$ cat config.mk
export PLATFORM = asap7
export DESIGN_NAME = ram_port_arbiter_flat
export DESIGN_NICKNAME = d
export VERILOG_FILES = /design/src/rtl/ram_port_arbiter_pkg.sv /design/src/rtl/ram_port_arbiter_if.sv /design/src/rtl/arb_wait_cnt.sv /design/src/rtl/ram_port_arbiter.sv /design/src/flat_wrapper.sv
export SDC_FILE = /design/constraint.sdc
export NUM_CORES = 1
export LEC_CHECK = 0
export BUFFER_PORTS_ARGS = -buffer_cell BUFx2_ASAP7_75t_R
export CORE_AREA = 1 1 6 6.2
export CORNER = WC
export CTS_BUF_LIST = BUFx2_ASAP7_75t_R BUFx4_ASAP7_75t_R BUFx8_ASAP7_75t_R
export CTS_CLUSTER_SIZE = 12
export DETAILED_ROUTE_END_ITERATION = 8
export DIE_AREA = 0 0 7 7.2
export GPL_TIMING_DRIVEN = 0
export PLACE_DENSITY = 0.8
export SYNTH_ARGS = -nofsm -noshare
export SYNTH_HDL_FRONTEND = slang
export SYNTH_SLANG_ARGS = --single-unit
export TNS_END_PERCENT = 50
$ cat constraint.sdc
# times in ps, capacitances in fF
create_clock -name clk -period 390 [get_ports clk]
set_input_delay 58.5 -clock clk [delete_from_list [all_inputs] [get_ports clk]]
set_output_delay 58.5 -clock clk [all_outputs]
set_load 2 [all_outputs]
$ cat src/rtl/ram_port_arbiter_pkg.sv
// Shared definitions for the byteblast8 RAM port arbiter: bus width defaults,
// wait counter width and the arbiter state encoding.
package ram_port_arbiter_pkg;

    localparam int unsigned ADDRESS_BITS_DEF = 5;
    localparam int unsigned DATA_BITS_DEF    = 8;

    // Wide enough for WAIT_MAX up to 15.
    localparam int unsigned CNT_BITS = 4;

    typedef enum logic {
        ST_NORMAL = 1'b0,
        ST_LOCKED = 1'b1
    } arb_state_e;

endpackage

$ cat src/rtl/ram_port_arbiter_if.sv
// Bus bundle between the core, the debug/loader port, the arbiter and the RAM.
// slave  : arbiter view (takes requests and ram_rdata, drives grants and ram_*)
// master : requester/RAM side view (drives requests and ram_rdata)
interface ram_port_arbiter_if
    import ram_port_arbiter_pkg::*;
#(
    parameter int unsigned ADDRESS_BITS = ADDRESS_BITS_DEF,
    parameter int unsigned DATA_BITS    = DATA_BITS_DEF
);
    logic                    core_req;
    logic                    core_we;
    logic [ADDRESS_BITS-1:0] core_addr;
    logic [DATA_BITS-1:0]    core_wdata;
    logic                    core_gnt;
    logic                    core_stall;
    logic                    core_rvalid;

    logic                    dbg_req;
    logic                    dbg_we;
    logic [ADDRESS_BITS-1:0] dbg_addr;
    logic [DATA_BITS-1:0]    dbg_wdata;
    logic                    dbg_lock;
    logic                    dbg_gnt;
    logic                    dbg_rvalid;

    logic                    locked;
    logic [DATA_BITS-1:0]    rdata;

    logic                    ram_we;
    logic [ADDRESS_BITS-1:0] ram_addr;
    logic [DATA_BITS-1:0]    ram_wdata;
    logic [DATA_BITS-1:0]    ram_rdata;

    modport slave (
        input  core_req, core_we, core_addr, core_wdata,
        input  dbg_req, dbg_we, dbg_addr, dbg_wdata, dbg_lock,
        input  ram_rdata,
        output core_gnt, core_stall, core_rvalid,
        output dbg_gnt, dbg_rvalid, locked, rdata,
        output ram_we, ram_addr, ram_wdata
    );

    modport master (
        output core_req, core_we, core_addr, core_wdata,
        output dbg_req, dbg_we, dbg_addr, dbg_wdata, dbg_lock,
        output ram_rdata,
        input  core_gnt, core_stall, core_rvalid,
        input  dbg_gnt, dbg_rvalid, locked, rdata,
        input  ram_we, ram_addr, ram_wdata
    );

endinterface

$ cat src/rtl/arb_wait_cnt.sv
// Saturating debug wait counter.
// Ports: clk, reset (async active-low), inc (count one lost cycle),
//        clr (clear, has priority), sat (registered: count == WAIT_MAX).
module arb_wait_cnt
    import ram_port_arbiter_pkg::*;
#(
    parameter int unsigned WAIT_MAX = 4
) (
    input  logic clk,
    input  logic reset,
    input  logic inc,
    input  logic clr,
    output logic sat
);

    localparam logic [CNT_BITS-1:0] MAX_CNT = CNT_BITS'(WAIT_MAX);

    logic [CNT_BITS-1:0] count;
    logic [CNT_BITS-1:0] count_nxt;

    // Next count: clear wins, otherwise increment until saturated.
    always_comb begin
        count_nxt = count;
        if (clr) begin
            count_nxt = '0;
        end else if (inc && (count != MAX_CNT)) begin
            count_nxt = count + CNT_BITS'(1);
        end
    end

    // Count and its saturation flag are registered together.
    always_ff @(posedge clk or negedge reset) begin
        if (!reset) begin
            count <= '0;
            sat   <= 1'b0;
        end else begin
            count <= count_nxt;
            sat   <= (count_nxt == MAX_CNT);
        end
    end

endmodule

$ cat src/rtl/ram_port_arbiter.sv
// Shares the single-port 32x8 RAM between the CPU core and the debug/loader
// port: at most one access per cycle, core priority with debug anti-starvation
// after WAIT_MAX lost cycles, and an exclusive debug lock.
// Ports: clk, reset (async active-low), bus (slave modport carrying core/debug
//        request+grant signals, locked, rdata and the ram_* interface).
module ram_port_arbiter
    import ram_port_arbiter_pkg::*;
#(
    parameter int unsigned ADDRESS_BITS = ADDRESS_BITS_DEF,
    parameter int unsigned DATA_BITS    = DATA_BITS_DEF,
    parameter int unsigned WAIT_MAX     = 4
) (
    input  logic                clk,
    input  logic                reset,
    ram_port_arbiter_if.slave   bus
);

    arb_state_e              state;
    logic                    core_win;
    logic                    dbg_win;
    logic                    wait_sat;
    logic                    wait_inc;
    logic                    wait_clr;
    logic                    core_rvalid_q;
    logic                    dbg_rvalid_q;
    logic                    ram_we_sel;
    logic [ADDRESS_BITS-1:0] ram_addr_sel;
    logic [DATA_BITS-1:0]    ram_wdata_sel;

    arb_wait_cnt #(
        .WAIT_MAX (WAIT_MAX)
    ) u_wait_cnt (
        .clk   (clk),
        .reset (reset),
        .inc   (wait_inc),
        .clr   (wait_clr),
        .sat   (wait_sat)
    );

    // Debug lost this cycle -> count; any debug grant or the lock clears it.
    assign wait_inc = bus.dbg_req & ~dbg_win;
    assign wait_clr = dbg_win | (state == ST_LOCKED);

    // Grant decision; reset is folded in so nothing is granted while held.
    always_comb begin
        core_win = 1'b0;
        dbg_win  = 1'b0;
        if (reset) begin
            if (state == ST_LOCKED) begin
                dbg_win = bus.dbg_req;
            end else if (bus.dbg_req && (!bus.core_req || wait_sat)) begin
                dbg_win = 1'b1;
            end else begin
                core_win = bus.core_req;
            end
        end
    end

    // Winner drives the RAM; idle bus is all zeros.
    always_comb begin
        ram_we_sel    = 1'b0;
        ram_addr_sel  = '0;
        ram_wdata_sel = '0;
        if (core_win) begin
            ram_we_sel    = bus.core_we;
            ram_addr_sel  = bus.core_addr;
            ram_wdata_sel = bus.core_wdata;
        end else if (dbg_win) begin
            ram_we_sel    = bus.dbg_we;
            ram_addr_sel  = bus.dbg_addr;
            ram_wdata_sel = bus.dbg_wdata;
        end
    end

    // Lock state and read-valid flags; a read grant returns data next cycle.
    always_ff @(posedge clk or negedge reset) begin
        if (!reset) begin
            state         <= ST_NORMAL;
            core_rvalid_q <= 1'b0;
            dbg_rvalid_q  <= 1'b0;
        end else begin
            state         <= bus.dbg_lock ? ST_LOCKED : ST_NORMAL;
            core_rvalid_q <= core_win & ~bus.core_we;
            dbg_rvalid_q  <= dbg_win & ~bus.dbg_we;
        end
    end

    assign bus.core_gnt    = core_win;
    assign bus.core_stall  = bus.core_req & ~core_win;
    assign bus.core_rvalid = core_rvalid_q;
    assign bus.dbg_gnt     = dbg_win;
    assign bus.dbg_rvalid  = dbg_rvalid_q;
    assign bus.locked      = (state == ST_LOCKED);
    assign bus.rdata       = bus.ram_rdata;
    assign bus.ram_we      = ram_we_sel;
    assign bus.ram_addr    = ram_addr_sel;
    assign bus.ram_wdata   = ram_wdata_sel;

endmodule
$ cat src/flat_wrapper.sv
// flat-port wrapper written by rule: the top's interface ports become plain ports
module ram_port_arbiter_flat import ram_port_arbiter_pkg::*;
#(
    parameter int unsigned ADDRESS_BITS = ADDRESS_BITS_DEF,
    parameter int unsigned DATA_BITS    = DATA_BITS_DEF,
    parameter int unsigned WAIT_MAX     = 4
)
  (clk, reset, bus_core_req, bus_core_we, bus_core_addr, bus_core_wdata, bus_dbg_req, bus_dbg_we, bus_dbg_addr, bus_dbg_wdata, bus_dbg_lock, bus_ram_rdata, bus_core_gnt, bus_core_stall, bus_core_rvalid, bus_dbg_gnt, bus_dbg_rvalid, bus_locked, bus_rdata, bus_ram_we, bus_ram_addr, bus_ram_wdata);
  ram_port_arbiter_if #(.ADDRESS_BITS(ADDRESS_BITS), .DATA_BITS(DATA_BITS)) bus_i ();
  input  logic clk;
  input  logic reset;
  input wire logic [$bits(bus_i.core_req)-1:0] bus_core_req;
  input wire logic [$bits(bus_i.core_we)-1:0] bus_core_we;
  input wire logic [$bits(bus_i.core_addr)-1:0] bus_core_addr;
  input wire logic [$bits(bus_i.core_wdata)-1:0] bus_core_wdata;
  input wire logic [$bits(bus_i.dbg_req)-1:0] bus_dbg_req;
  input wire logic [$bits(bus_i.dbg_we)-1:0] bus_dbg_we;
  input wire logic [$bits(bus_i.dbg_addr)-1:0] bus_dbg_addr;
  input wire logic [$bits(bus_i.dbg_wdata)-1:0] bus_dbg_wdata;
  input wire logic [$bits(bus_i.dbg_lock)-1:0] bus_dbg_lock;
  input wire logic [$bits(bus_i.ram_rdata)-1:0] bus_ram_rdata;
  output wire logic [$bits(bus_i.core_gnt)-1:0] bus_core_gnt;
  output wire logic [$bits(bus_i.core_stall)-1:0] bus_core_stall;
  output wire logic [$bits(bus_i.core_rvalid)-1:0] bus_core_rvalid;
  output wire logic [$bits(bus_i.dbg_gnt)-1:0] bus_dbg_gnt;
  output wire logic [$bits(bus_i.dbg_rvalid)-1:0] bus_dbg_rvalid;
  output wire logic [$bits(bus_i.locked)-1:0] bus_locked;
  output wire logic [$bits(bus_i.rdata)-1:0] bus_rdata;
  output wire logic [$bits(bus_i.ram_we)-1:0] bus_ram_we;
  output wire logic [$bits(bus_i.ram_addr)-1:0] bus_ram_addr;
  output wire logic [$bits(bus_i.ram_wdata)-1:0] bus_ram_wdata;
  assign bus_i.core_req = bus_core_req;
  assign bus_i.core_we = bus_core_we;
  assign bus_i.core_addr = bus_core_addr;
  assign bus_i.core_wdata = bus_core_wdata;
  assign bus_i.dbg_req = bus_dbg_req;
  assign bus_i.dbg_we = bus_dbg_we;
  assign bus_i.dbg_addr = bus_dbg_addr;
  assign bus_i.dbg_wdata = bus_dbg_wdata;
  assign bus_i.dbg_lock = bus_dbg_lock;
  assign bus_i.ram_rdata = bus_ram_rdata;
  assign bus_core_gnt = bus_i.core_gnt;
  assign bus_core_stall = bus_i.core_stall;
  assign bus_core_rvalid = bus_i.core_rvalid;
  assign bus_dbg_gnt = bus_i.dbg_gnt;
  assign bus_dbg_rvalid = bus_i.dbg_rvalid;
  assign bus_locked = bus_i.locked;
  assign bus_rdata = bus_i.rdata;
  assign bus_ram_we = bus_i.ram_we;
  assign bus_ram_addr = bus_i.ram_addr;
  assign bus_ram_wdata = bus_i.ram_wdata;
  ram_port_arbiter #(.ADDRESS_BITS(ADDRESS_BITS), .DATA_BITS(DATA_BITS), .WAIT_MAX(WAIT_MAX)) u_core (.clk(clk), .reset(reset), .bus(bus_i));
endmodule
---- Word level (Yosys, flattened, before mapping) ----
Index checks and enable logic that the tools add are counted.
word-level totals
  register bits ........................... 8
operators by class
  muxes and demuxes ....................... 15
  $add $sub $neg .......................... 1
  equal/unequal tests ..................... 2
  bitwise logic cells ..................... 9
  reduce and logical (&&, ||, !) cells .... 4
operators by type and width
  cell                                                                    number
  8-bit 2-to-1 mux                                                        2
  5-bit 2-to-1 mux                                                        2
  1-bit 2-to-1 mux                                                        9
  4-bit 2-to-1 mux                                                        2
  4-bit by 1-bit adder with 4-bit output (second input constant)          1
  1-bit bitwise AND                                                       4
  4-bit by 3-bit equality test with 1-bit output (second input constant)  1
  4-bit by 3-bit != test with 1-bit output (second input constant)        1
  1-bit inverter                                                          4
  1-bit logical AND                                                       2
  1-bit logical NOT                                                       1
  1-bit logical OR                                                        1
  1-bit OR                                                                1

---- Logic depth before layout (Yosys ltp) ----
Gate-level depths: netlist (run 1).
  word-level depth ........................ 12
  depth in mapped cells ................... 4
  mapped depth without buffers ............ 4

---- By module ----
Synthesis (run 1) repeated with hierarchy kept, for this count alone.
unflattened totals
  cells, all modules ...................... 87
  area, all modules ....................... 10.323 um^2
modules (own cells, without submodules)
  module            cells each  times used  sequential area each (um^2)  area each (um^2)
  ram_port_arbiter  60          1           1.137                        6.153
  arb_wait_cnt      27          1           1.895                        4.170

---- Worst setup path after synthesis (run 1) ----
OpenSTA, ideal clock, no wires.
  path type ............................... register to output
  start point ............................. register u_core.state, in the netlist u_core.bus.locked
  end point ............................... output port bus_ram_addr[3]
  setup slack ............................. 54.5 ps
  data required time ...................... 331.5 ps
  path buffers ............................ 1
  stages on the path, launching flop included .. 5
  arrival time ............................ 277.0 ps
  cells stage by stage .................... DFFASRHQNx1 -> AND3x2 -> NOR2x2 -> BUFx6f -> AO22x2
on the way
  cells in the longest elaborated chain, start to end .. 4
  elaborated cells on any way between the ends .. 6
RTL lines
  item                    line                    RTL
  start, declared         ram_port_arbiter.sv:18  arb_state_e state;
  start signal, assigned  ram_port_arbiter.sv:82  state <= bus.dbg_lock ? ST_LOCKED : ST_NORMAL;
  1-bit 2-to-1 mux        ram_port_arbiter.sv:49  if (state == ST_LOCKED) begin
  1-bit 2-to-1 mux        ram_port_arbiter.sv:48  if (reset) begin
  via bus_dbg_gnt         flat_wrapper.sv:25      output wire logic [$bits(bus_i.dbg_gnt)-1:0] bus_dbg_gnt;
  5-bit 2-to-1 mux        ram_port_arbiter.sv:68  end else if (dbg_win) begin
  5-bit 2-to-1 mux        ram_port_arbiter.sv:64  if (core_win) begin
  end, declared           flat_wrapper.sv:30      output wire logic [$bits(bus_i.ram_addr)-1:0] bus_ram_addr;
The timed path passes the listed nets, and every way through them passes these cells.

---- Worst setup path in the final report (run 1) ----
  start point ............................. register u_core.state, in the netlist u_core.bus.locked
  end point ............................... output port bus_ram_wdata[4]
on the way
  cells in the longest elaborated chain, start to end .. 4
  elaborated cells on any way between the ends .. 6
RTL lines
  item                line                    RTL
  1-bit 2-to-1 mux    ram_port_arbiter.sv:49
  1-bit 2-to-1 mux    ram_port_arbiter.sv:48
  8-bit 2-to-1 mux    ram_port_arbiter.sv:68
  8-bit 2-to-1 mux *  ram_port_arbiter.sv:64
  end, declared       flat_wrapper.sv:31      output wire logic [$bits(bus_i.ram_wdata)-1:0] bus_ram_wdata;
Mark *: on every way between the ends. The rest lies on a longest branch, timed or not.

==> results.py, run 1 <==
metrics = {
    "status": {
        "status": "finished with violations",
        "violations": "negative setup slack",
    },
    "setup_path": {
        "crit_required_ps": 332,
        "crit_path_end_kind": "output pin",
        "critical_path_class": "reg2out",
        "r2r_end": "u_core.u_wait_cnt.sat$_DFF_PN0_",
        "crit_start": "u_core.bus.locked$_DFF_PN0_",
        "cp_max_fo": 6,
        "endpoint": "bus_ram_wdata[4]",
        "reg2reg_from": "u_core.bus.locked$_DFF_PN0_",
        "worstPathArrival_ps": 349,
        "cp-start-kind": "register",
        "r2r_setup_slack_ps": 52,
        "reg2reg_depth": 4,
    },
    "layout": {
        "area_growth_syn_to_layout_pct": 82.2,
        "nNetsFinal": 186,
        "final_area_um2": 17.0,
        "drive_gt1_share_pct": 69.9,
        "fin_util_pct": 70.4,
        "n_antenna_cell": 0,
    },
    "pwr": {
        "vdd_ir_drop_max_mv": 1.71,
        "cellPowerDensity_nw_per_um2": 3230,
        "power_leakage_nw": 233,
    },
    "logic_synthesis": {
        "synth-seq-cells": 8,
        "synth.yosys.seq_area_share_pct": 32.5,
        "synth.distinct_cells": 24,
        "synth_top_area_share_pct": 32.5,
        "synth.avg_cell_area_um2": 0.137,
        "synthCells": 68,
        "synth_area_um2": 9.33,
        "synth_top_area_cell": "DFFASRHQNx1",
        "yosys-top-cells-area": "DFFASRHQNx1 (32%), AO22x2 (13%), AO22x1 (8.4%)",
        "ys_warn_count": 1,
    },
    "floorplanning": {
        "core_um2": 24.1,
        "rows": 18,
        "ios": 69,
        "floorplan.initialDensity_pct": 38.6,
        "die_w_um": 7,
        "die_area_um2": 50.4,
        "die_height_um": 7.20,
    },
    "routing": {
        "antenna_left": 0,
        "wl_per_cell_um": 1.73,
        "avgViaCountPerCell": 5.55,
        "routed_wl_um": 310,
        "drt-m2-wl_um": 89,
        "dr_wl_m3_um": 149,
        "drtIter0Drc": 5,
        "dr_total_vias": 994,
        "route.m4.wl_um": 42,
        "drc": 0,
        "drt_first_pass_iters": 2,
    },
    "timing": {
        "period_minus_slack_ps": 408,
        "setup_tns_ps": -211,
        "hold_viol_final": 0,
        "tightestPinTransition_ps": 84.5,
        "finClkSkew_ps": 2.71,
        "rsz0062_at_grt": "true",
        "fin_ws_ps": -18.0,
        "setup_viol": 14,
        "maxSlewViolCount": 0,
        "fin_crit_sh_pct": 105,
        "holdWs_ps": 1.35,
        "max_freq_mhz": 2450,
        "slew_headroom_pct": 73.6,
    },
    "placed_design": {
        "io_buffer_count": 60,
        "placed_cell_area_um2": 15.1,
        "dp_slack_ps": 7.06,
        "finalWeightedCongestion": 0.516,
        "hpwl_um": 252,
    },
    "cts": {
        "cts_tree": "done",
        "cts.clk_slew.worst_paths_ps": 25,
        "ctsLongestPathBuffers": 2,
        "htree_levels": 1,
        "cts_buffers": 3,
        "clock_sinks": 8,
        "cts-root-buf": "BUFx2",
        "clkLatencyLatePin_ps": 55,
    },
    "flow_run": {
        "drv_cap": 0,
    },
    "grt": {
        "grt_pass1_wl_um": 472,
        "grt_pass1_vias": 1066,
        "gr-total-overflow": 0,
        "grt_max_degree": 11,
        "grt_usage_pct": 7.50,
    },
    "worst_hold_path": {
        "hold_class": "in2async",
    },
}
-- registers in the layout (all words and copies together) (netlist names) --
signal                   cells
u_core.bus.locked            1
u_core.bus.dbg_rvalid        1
u_core.bus.core_rvalid       1
u_core.u_wait_cnt.sat        1
u_core.u_wait_cnt.count      4
-- worst min path at each step --
| stage | slack (ps) | from | end |
|---|---|---|---|
| floorplan | 30 | reset | u_core.bus.core_rvalid$_DFF_PN0_ |
| global placement | 64 | reset | u_core.u_wait_cnt.count[0]$_DFF_PN0_ |
| detailed placement | 66 | bus_dbg_lock | u_core.bus.locked$_DFF_PN0_ |
| CTS | 2 | bus_dbg_lock | u_core.bus.locked$_DFF_PN0_ |
| global route | 0.9 | bus_dbg_lock | u_core.bus.locked$_DFF_PN0_ |
| finish | 1 | reset | u_core.u_wait_cnt.count[1]$_DFF_PN0_ |
-- timing repair --
action	CTS	global route
setup buffers	4	0
setup endpoints to repair	17	16
pin swaps	12	2
endpoints found under the hold margin	0	0
gates resized for setup	35	1
cloned	1	0
hold buffers	0	0
-- stage by stage --
step,cells,power [mW]
after global routing,179,0.0565
after floorplan,75,0.0277
after global placement,171,0.0372
after detailed placement,171,0.0376
after CTS,179,0.0547
final,179,0.0549
-- cells in the mapped netlist --
cell type and instances:
AO22x2 8, BUFx2 8, DFFASRHQNx1 8, INVx1 8
AO22x1 6, AND2x2 3, AND3x1 3, OR3x1 3
AO31x2 2, AOI21x1 2, NAND2x1 2, NOR2x1 2
OAI21x1 2, AND3x2 1, AND5x2 1, AO21x1 1
BUFx3 1, BUFx6f 1, INVx2 1, NOR2x2 1
OA21x2 1, OR4x1 1, TIEHIx1 1, XOR2x1 1
-- layout by cell type (no fill, tap or decap) --
cell type,instances
BUFx2,58
BUFx6f,17
AO22x2,12
INVx1,8
DFFASRHQNx1,8
TIEHIx1,8
AND3x1,3
OR3x1,3
AND2x2,3
BUFx3,3
NAND2x1,2
AO22x1,2
OAI21x1,2
AOI21x1,2
AO31x2,2
NOR2x1,2
INVx2,1
OA21x2,1
AND3x4,1
NOR2x2,1
AO21x1,1
OR4x1,1
XOR2x1,1
AND5x2,1
-- power breakdown --
| part | total [mW] | internal, mW | switching [mW] |
|---|---|---|---|
| clock | 0.0128 | 0.00613 | 0.00671 |
| combinational | 0.0275 | 0.0157 | 0.0116 |
| sequential | 0.0146 | 0.0134 | 0.00118 |
| total | 0.0549 | 0.0352 | 0.0194 |
-- cell type report --
type	count	area, um^2
buffer	10	0.875
clock buffer	3	0.219
fill	124	7.14
inverter	9	0.408
multi-input combinational	40	5.19
sequential	8	3.03
tap	36	1.05
tie	8	0.350
timing repair buffer	65	5.88
-- kinds of logic (layout without fill, tap and decap cells) --
logic type             count (synthesis)  in the layout  share of synthesized area (%)
AO/OA/AOI/OAI                         22             22                           33.0
XOR/XNOR                               1              1                           1.88
buffers and inverters                 19             87                           13.1
flip-flops                             8              8                           32.5
other                                  1              8                          0.469
AND/OR/NAND/NOR                       17             17                           19.1
-- metal layers --
metal / share of wire [%] / GRT usage, %
M2: 29 / 12.4
M3: 48 / 16.6
M4: 14 / 4.43
M5: 9.7 / 3.27
M6: 0 / 0
M7: 0 / 0
-- critical path, stage by stage, from the launching register on --
cell         delay (ps)
DFFASRHQNx1         101
AND3x1               46
OA21x2               51
BUFx6f               35
AO22x2               34
BUFx6f               25
Note: power is estimated with default switching activity, not from simulation.
==> run 2, diff against run 1 <==
--- a/config.mk
+++ b/config.mk
@@ -14,6 +14,7 @@
 export DIE_AREA = 0 0 7 7.2
 export GPL_TIMING_DRIVEN = 0
 export PLACE_DENSITY = 0.8
+export SKIP_CTS_REPAIR_TIMING = 1
 export SYNTH_ARGS = -nofsm -noshare
 export SYNTH_HDL_FRONTEND = slang
 export SYNTH_SLANG_ARGS = --single-unit
==> results.py, run 2 (synthesis results as in run 1) <==
metrics = {
    "flow_run": {
        "drv_cap": 0,
    },
    "placed_design": {
        "placed_cells": 171,
        "placed_cell_area_um2": 15.1,
        "finalWeightedCongestion": 0.516,
        "hpwl_um": 252,
        "dp_slack_ps": 7.06,
        "io_buffer_count": 60,
    },
    "status": {
        "violations": "negative setup slack",
        "status": "finished with violations",
    },
    "timing": {
        "fin_ws_ps": -28.1,
        "fin_crit_sh_pct": 107,
        "setup_viol": 15,
        "period_minus_slack_ps": 418,
        "maxSlewViolCount": 0,
        "slew_headroom_pct": 73.3,
        "rsz0062_at_grt": "true",
        "max_freq_mhz": 2390,
        "hold_viol_final": 0,
        "tightestPinTransition_ps": 85.4,
        "setup_tns_ps": -350,
        "finClkSkew_ps": 3.16,
    },
    "cts": {
        "cts-root-buf": "BUFx2",
        "cts_buffers": 3,
        "htree_levels": 1,
        "cts.clk_slew.worst_paths_ps": 26,
        "clock_sinks": 8,
        "clkLatencyLatePin_ps": 56,
        "cts_tree": "done",
        "ctsLongestPathBuffers": 2,
    },
    "routing": {
        "dr_total_vias": 999,
        "antenna_left": 0,
        "drt_first_pass_iters": 2,
        "drtIter0Drc": 6,
        "wl_per_cell_um": 1.71,
        "avgViaCountPerCell": 5.49,
        "routed_wl_um": 312,
        "drc": 0,
    },
    "layout": {
        "largest_reg_flops": 4,
        "fin_cells": 182,
        "final_area_um2": 17.3,
        "nNetsFinal": 189,
        "largest-register": "u_core.u_wait_cnt.count",
        "area_growth_syn_to_layout_pct": 85.5,
        "final_cell_mix": "BUFx2 (60), BUFx6f (18), AO22x2 (13)",
        "layout_commonest_cell": "BUFx2",
        "n_antenna_cell": 0,
        "nFillCells": 123,
        "fin_util_pct": 71.7,
        "drive_gt1_share_pct": 71.2,
    },
    "setup_path": {
        "cp-start-kind": "register",
        "crit_path_end_kind": "output pin",
        "crit_required_ps": 332,
        "worstPathArrival_ps": 360,
        "cp_max_fo": 5,
        "critical_path_class": "reg2out",
    },
    "floorplanning": {
        "ios": 69,
        "rows": 18,
        "core_um2": 24.1,
        "die_area_um2": 50.4,
        "die_w_um": 7,
        "die_height_um": 7.20,
        "floorplan.initialDensity_pct": 38.6,
    },
    "pwr": {
        "power_leakage_nw": 242,
        "vdd_ir_drop_max_mv": 1.28,
        "cellPowerDensity_nw_per_um2": 3220,
    },
    "grt": {
        "m3_usage_pct": 13.6,
        "grt_pass1_wl_um": 426,
        "grt_use_m4_pct": 4.59,
        "top_usage_layer": "M3",
        "grt_max_degree": 11,
        "grt_usage_pct": 6.70,
        "use_m2_pct": 10.9,
        "grt_pass1_vias": 1020,
        "gr-total-overflow": 0,
    },
    "worst_hold_path": {
        "hold_class": "in2async",
    },
}
==> run 2: cell types whose count changed in the layout (fill, tap and decap cells not counted) <==
| cell | previous run | this run |
|---|---|---|
| AO22x2 | 12 | 13 |
| BUFx6f | 17 | 18 |
| BUFx2 | 58 | 60 |
| AO22x1 | 2 | 1 |
==> run 2: routing by layer <==
layer | vias up | wire length (um)
M1 | 381 | -
M2 | 477 | 91
M5 | 0 | 39
M3 | 105 | 133
M6 | 0 | 0
M7 | - | 0
M4 | 36 | 47
==> run 2: final timing paths <==
path | from | to | slack (ps) | cells past startpoint
worst min-delay path | reset | u_core.bus.locked$_DFF_PN0_ | 0.8 | 1
worst max-delay path | u_core.bus.locked$_DFF_PN0_ | bus_ram_wdata[4] | -28 | 5
max in group asynchronous | reset | u_core.u_wait_cnt.count[2]$_DFF_PN0_ | 367 | 1
worst max register to register | u_core.bus.locked$_DFF_PN0_ | u_core.u_wait_cnt.sat$_DFF_PN0_ | 11 | 5
worst min register to register | u_core.u_wait_cnt.count[2]$_DFF_PN0_ | u_core.u_wait_cnt.count[2]$_DFF_PN0_ | 119 | 2
min in group clk | bus_dbg_lock | u_core.bus.locked$_DFF_PN0_ | 1 | 1
==> run 2: area by class of cell <==
type                            instances  area, um^2  share of cell area, %
Timing Repair Buffer                   68        6.17                   35.6
Clock buffer                            3       0.219                   1.26
Inverter                                9       0.408                   2.36
Multi-Input combinational cell         40        5.21                   30.1
Buffer                                 10       0.875                   5.05
Tap cell                               36        1.05                   6.07
Tie cell                                8       0.350                   2.02
Sequential cell                         8        3.03                   17.5
==> run 2: through the flow <==
stage          power (mW)  hold slack, ps
6_report           0.0557           0.849
5_1_grt            0.0574         -0.0948
4_1_cts            0.0503            1.89
3_5_place_dp       0.0376            65.8
3_3_place_gp       0.0372            64.4
2_1_floorplan      0.0277            30.3
==> run 2: critical path: stages, from the launching register on <==
cell,delay (ps)
DFFASRHQNx1,110
AND3x1,49
OA21x2,48
BUFx6f,35
AO22x2,35
BUFx6f,25
==> run 2: power breakdown <==
group / total (mW) / internal, mW / leakage (nW) / switching, mW
Clock: 0.0130 / 0.00613 / 2.83 / 0.00686
Sequential: 0.0146 / 0.0134 / 15.8 / 0.00125
Combinational: 0.0281 / 0.0162 / 223 / 0.0116
==> run 3, diff against run 2 <==
--- a/config.mk
+++ b/config.mk
@@ -5,15 +5,15 @@
 export SDC_FILE = /design/constraint.sdc
 export NUM_CORES = 1
 export LEC_CHECK = 0
-export BUFFER_PORTS_ARGS = -buffer_cell BUFx2_ASAP7_75t_R
-export CORE_AREA = 1 1 6 6.2
+export CORE_AREA = 1 1 5.7 5.9
 export CORNER = WC
 export CTS_BUF_LIST = BUFx2_ASAP7_75t_R BUFx4_ASAP7_75t_R BUFx8_ASAP7_75t_R
 export CTS_CLUSTER_SIZE = 12
 export DETAILED_ROUTE_END_ITERATION = 8
-export DIE_AREA = 0 0 7 7.2
+export DIE_AREA = 0 0 6.7 6.9
+export DONT_BUFFER_PORTS = 1
 export GPL_TIMING_DRIVEN = 0
-export PLACE_DENSITY = 0.8
+export PLACE_DENSITY = 0.6
 export SKIP_CTS_REPAIR_TIMING = 1
 export SYNTH_ARGS = -nofsm -noshare
 export SYNTH_HDL_FRONTEND = slang
==> results.py, run 3 (synthesis results as in run 1) <==
metrics = {
    "timing": {
        "tightestPinTransition_ps": 83.7,
        "slew_headroom_pct": 73.9,
        "finClkSkew_ps": 3.03,
        "period_minus_slack_ps": 387,
        "max_freq_mhz": 2580,
        "maxSlewViolCount": 0,
        "rsz0062_at_grt": "true",
        "setup_viol": 0,
        "fin_ws_ps": 2.66,
        "holdWs_ps": 2.27,
        "hold_viol_final": 0,
        "fin_crit_sh_pct": 99.3,
    },
    "floorplanning": {
        "rows": 17,
        "floorplan.initialDensity_pct": 43.8,
        "ios": 69,
        "core_um2": 21.3,
        "die_area_um2": 46.2,
        "die_w_um": 6.70,
        "die_height_um": 6.90,
    },
    "setup_path": {
        "crit_required_ps": 332,
        "crit_path_end_kind": "output pin",
        "cp_max_fo": 6,
        "reg2reg_depth": 5,
        "worstPathArrival_ps": 329,
        "reg2reg_from": "u_core.bus.locked$_DFF_PN0_",
        "r2r_setup_slack_ps": 21,
        "critical_path_class": "reg2out",
        "r2r_end": "u_core.u_wait_cnt.sat$_DFF_PN0_",
        "cp-start-kind": "register",
    },
    "pwr": {
        "cellPowerDensity_nw_per_um2": 3590,
        "power_leakage_nw": 124,
        "vdd_ir_drop_max_mv": 1.01,
    },
    "layout": {
        "layout_commonest_cell": "BUFx2",
        "multiInputGateArea_um2": 5.23,
        "largest_reg_flops": 4,
        "area_growth_syn_to_layout_pct": 29.2,
        "nNetsFinal": 133,
        "nFillCells": 113,
        "n_antenna_cell": 0,
        "final_cell_mix": "BUFx2 (20), INVx1 (8), AO22x2 (8), DFFASRHQNx1 (8), TIEHIx1 (8)",
        "fin_util_pct": 56.6,
        "largest-register": "u_core.u_wait_cnt.count",
        "drive_gt1_share_pct": 47.8,
        "regArea_um2": 3.03,
    },
    "placed_design": {
        "hpwl_um": 182,
        "finalWeightedCongestion": 0.508,
        "io_buffer_count": 0,
        "dp_slack_ps": 38.8,
    },
    "routing": {
        "wl_per_cell_um": 1.74,
        "avgViaCountPerCell": 6.11,
        "drt_first_pass_iters": 3,
        "routed_wl_um": 216,
        "antenna_left": 0,
        "dr_total_vias": 758,
        "drc": 0,
        "drtIter0Drc": 1,
    },
    "cts": {
        "htree_levels": 1,
        "cts_buffers": 3,
        "clock_sinks": 8,
        "cts-root-buf": "BUFx2",
        "clkLatencyLatePin_ps": 55,
        "ctsLongestPathBuffers": 2,
        "cts_tree": "done",
        "cts.clk_slew.worst_paths_ps": 24,
    },
    "grt": {
        "grt_pass1_wl_um": 301,
        "gr-total-overflow": 0,
        "grt_pass1_vias": 721,
        "grt_usage_pct": 5.19,
        "grt_max_degree": 11,
    },
    "flow_run": {
        "drv_cap": 0,
    },
    "status": {
        "status": "completed",
    },
    "worst_hold_path": {
        "hold_class": "in2reg",
        "hold-path-endpoint": "u_core.bus.locked$_DFF_PN0_",
        "min_path_cells": 1,
        "min-delay-start": "bus_dbg_lock",
    },
}
[run 3: worst max-delay path: stages, from the launching register on]
cell and delay (ps):
DFFASRHQNx1 102, AND3x1 51, OA21x2 47, BUFx6f 34, AO22x2 39
[run 3: how the worst max path moves through the flow]
stage / start / end
CTS: u_core.bus.locked$_DFF_PN0_ / bus_ram_addr[3]
floorplan: u_core.bus.locked$_DFF_PN0_ / bus_ram_addr[3]
global route: u_core.bus.locked$_DFF_PN0_ / bus_ram_wdata[3]
detailed placement: u_core.bus.locked$_DFF_PN0_ / bus_ram_addr[3]
global placement: u_core.bus.locked$_DFF_PN0_ / bus_ram_addr[3]
finish: u_core.bus.locked$_DFF_PN0_ / bus_ram_wdata[5]
[run 3: stage by stage]
stage	total power, mW	instances	setup TNS (ps)	cell area (um^2)
3_3_place_gp	0.0287	109	0	10.6
3_5_place_dp	0.0288	109	0	10.6
5_1_grt	0.0450	124	-38.0	12.1
2_1_floorplan	0.0277	75	0	9.64
4_1_cts	0.0413	112	-209	10.8
6_report	0.0433	124	0	12.1
[run 3: layout make-up]
cell class              count  area share (%)
inverters                   9            3.39
tie cells                   8            2.90
clock buffers               3            1.81
plain buffers              10            7.26
flip-flops and latches      8            25.2
repair buffers             11            7.86
multi-input cells          41            43.4
well taps                  34            8.22
[run 3: per-layer routing]
layer  vias to the layer above  share of wire, %  global-route usage, %  routed length (um)
M5                           0                17                   5.41                  37
M6                           0                 0                      0                   0
M1                         270                 -                      -                   -
M2                         362                26                   8.15                  56
M7                           -                 0                      0                   0
M4                          47                16                   4.34                  35
M3                          79                40                   8.43                  86
[run 3: power by group]
| part | internal [mW] | switching, mW | total (mW) |
|---|---|---|---|
| clock network | 0.00611 | 0.00641 | 0.0125 |
| registers | 0.0134 | 0.00119 | 0.0146 |
| logic | 0.00766 | 0.00849 | 0.0162 |
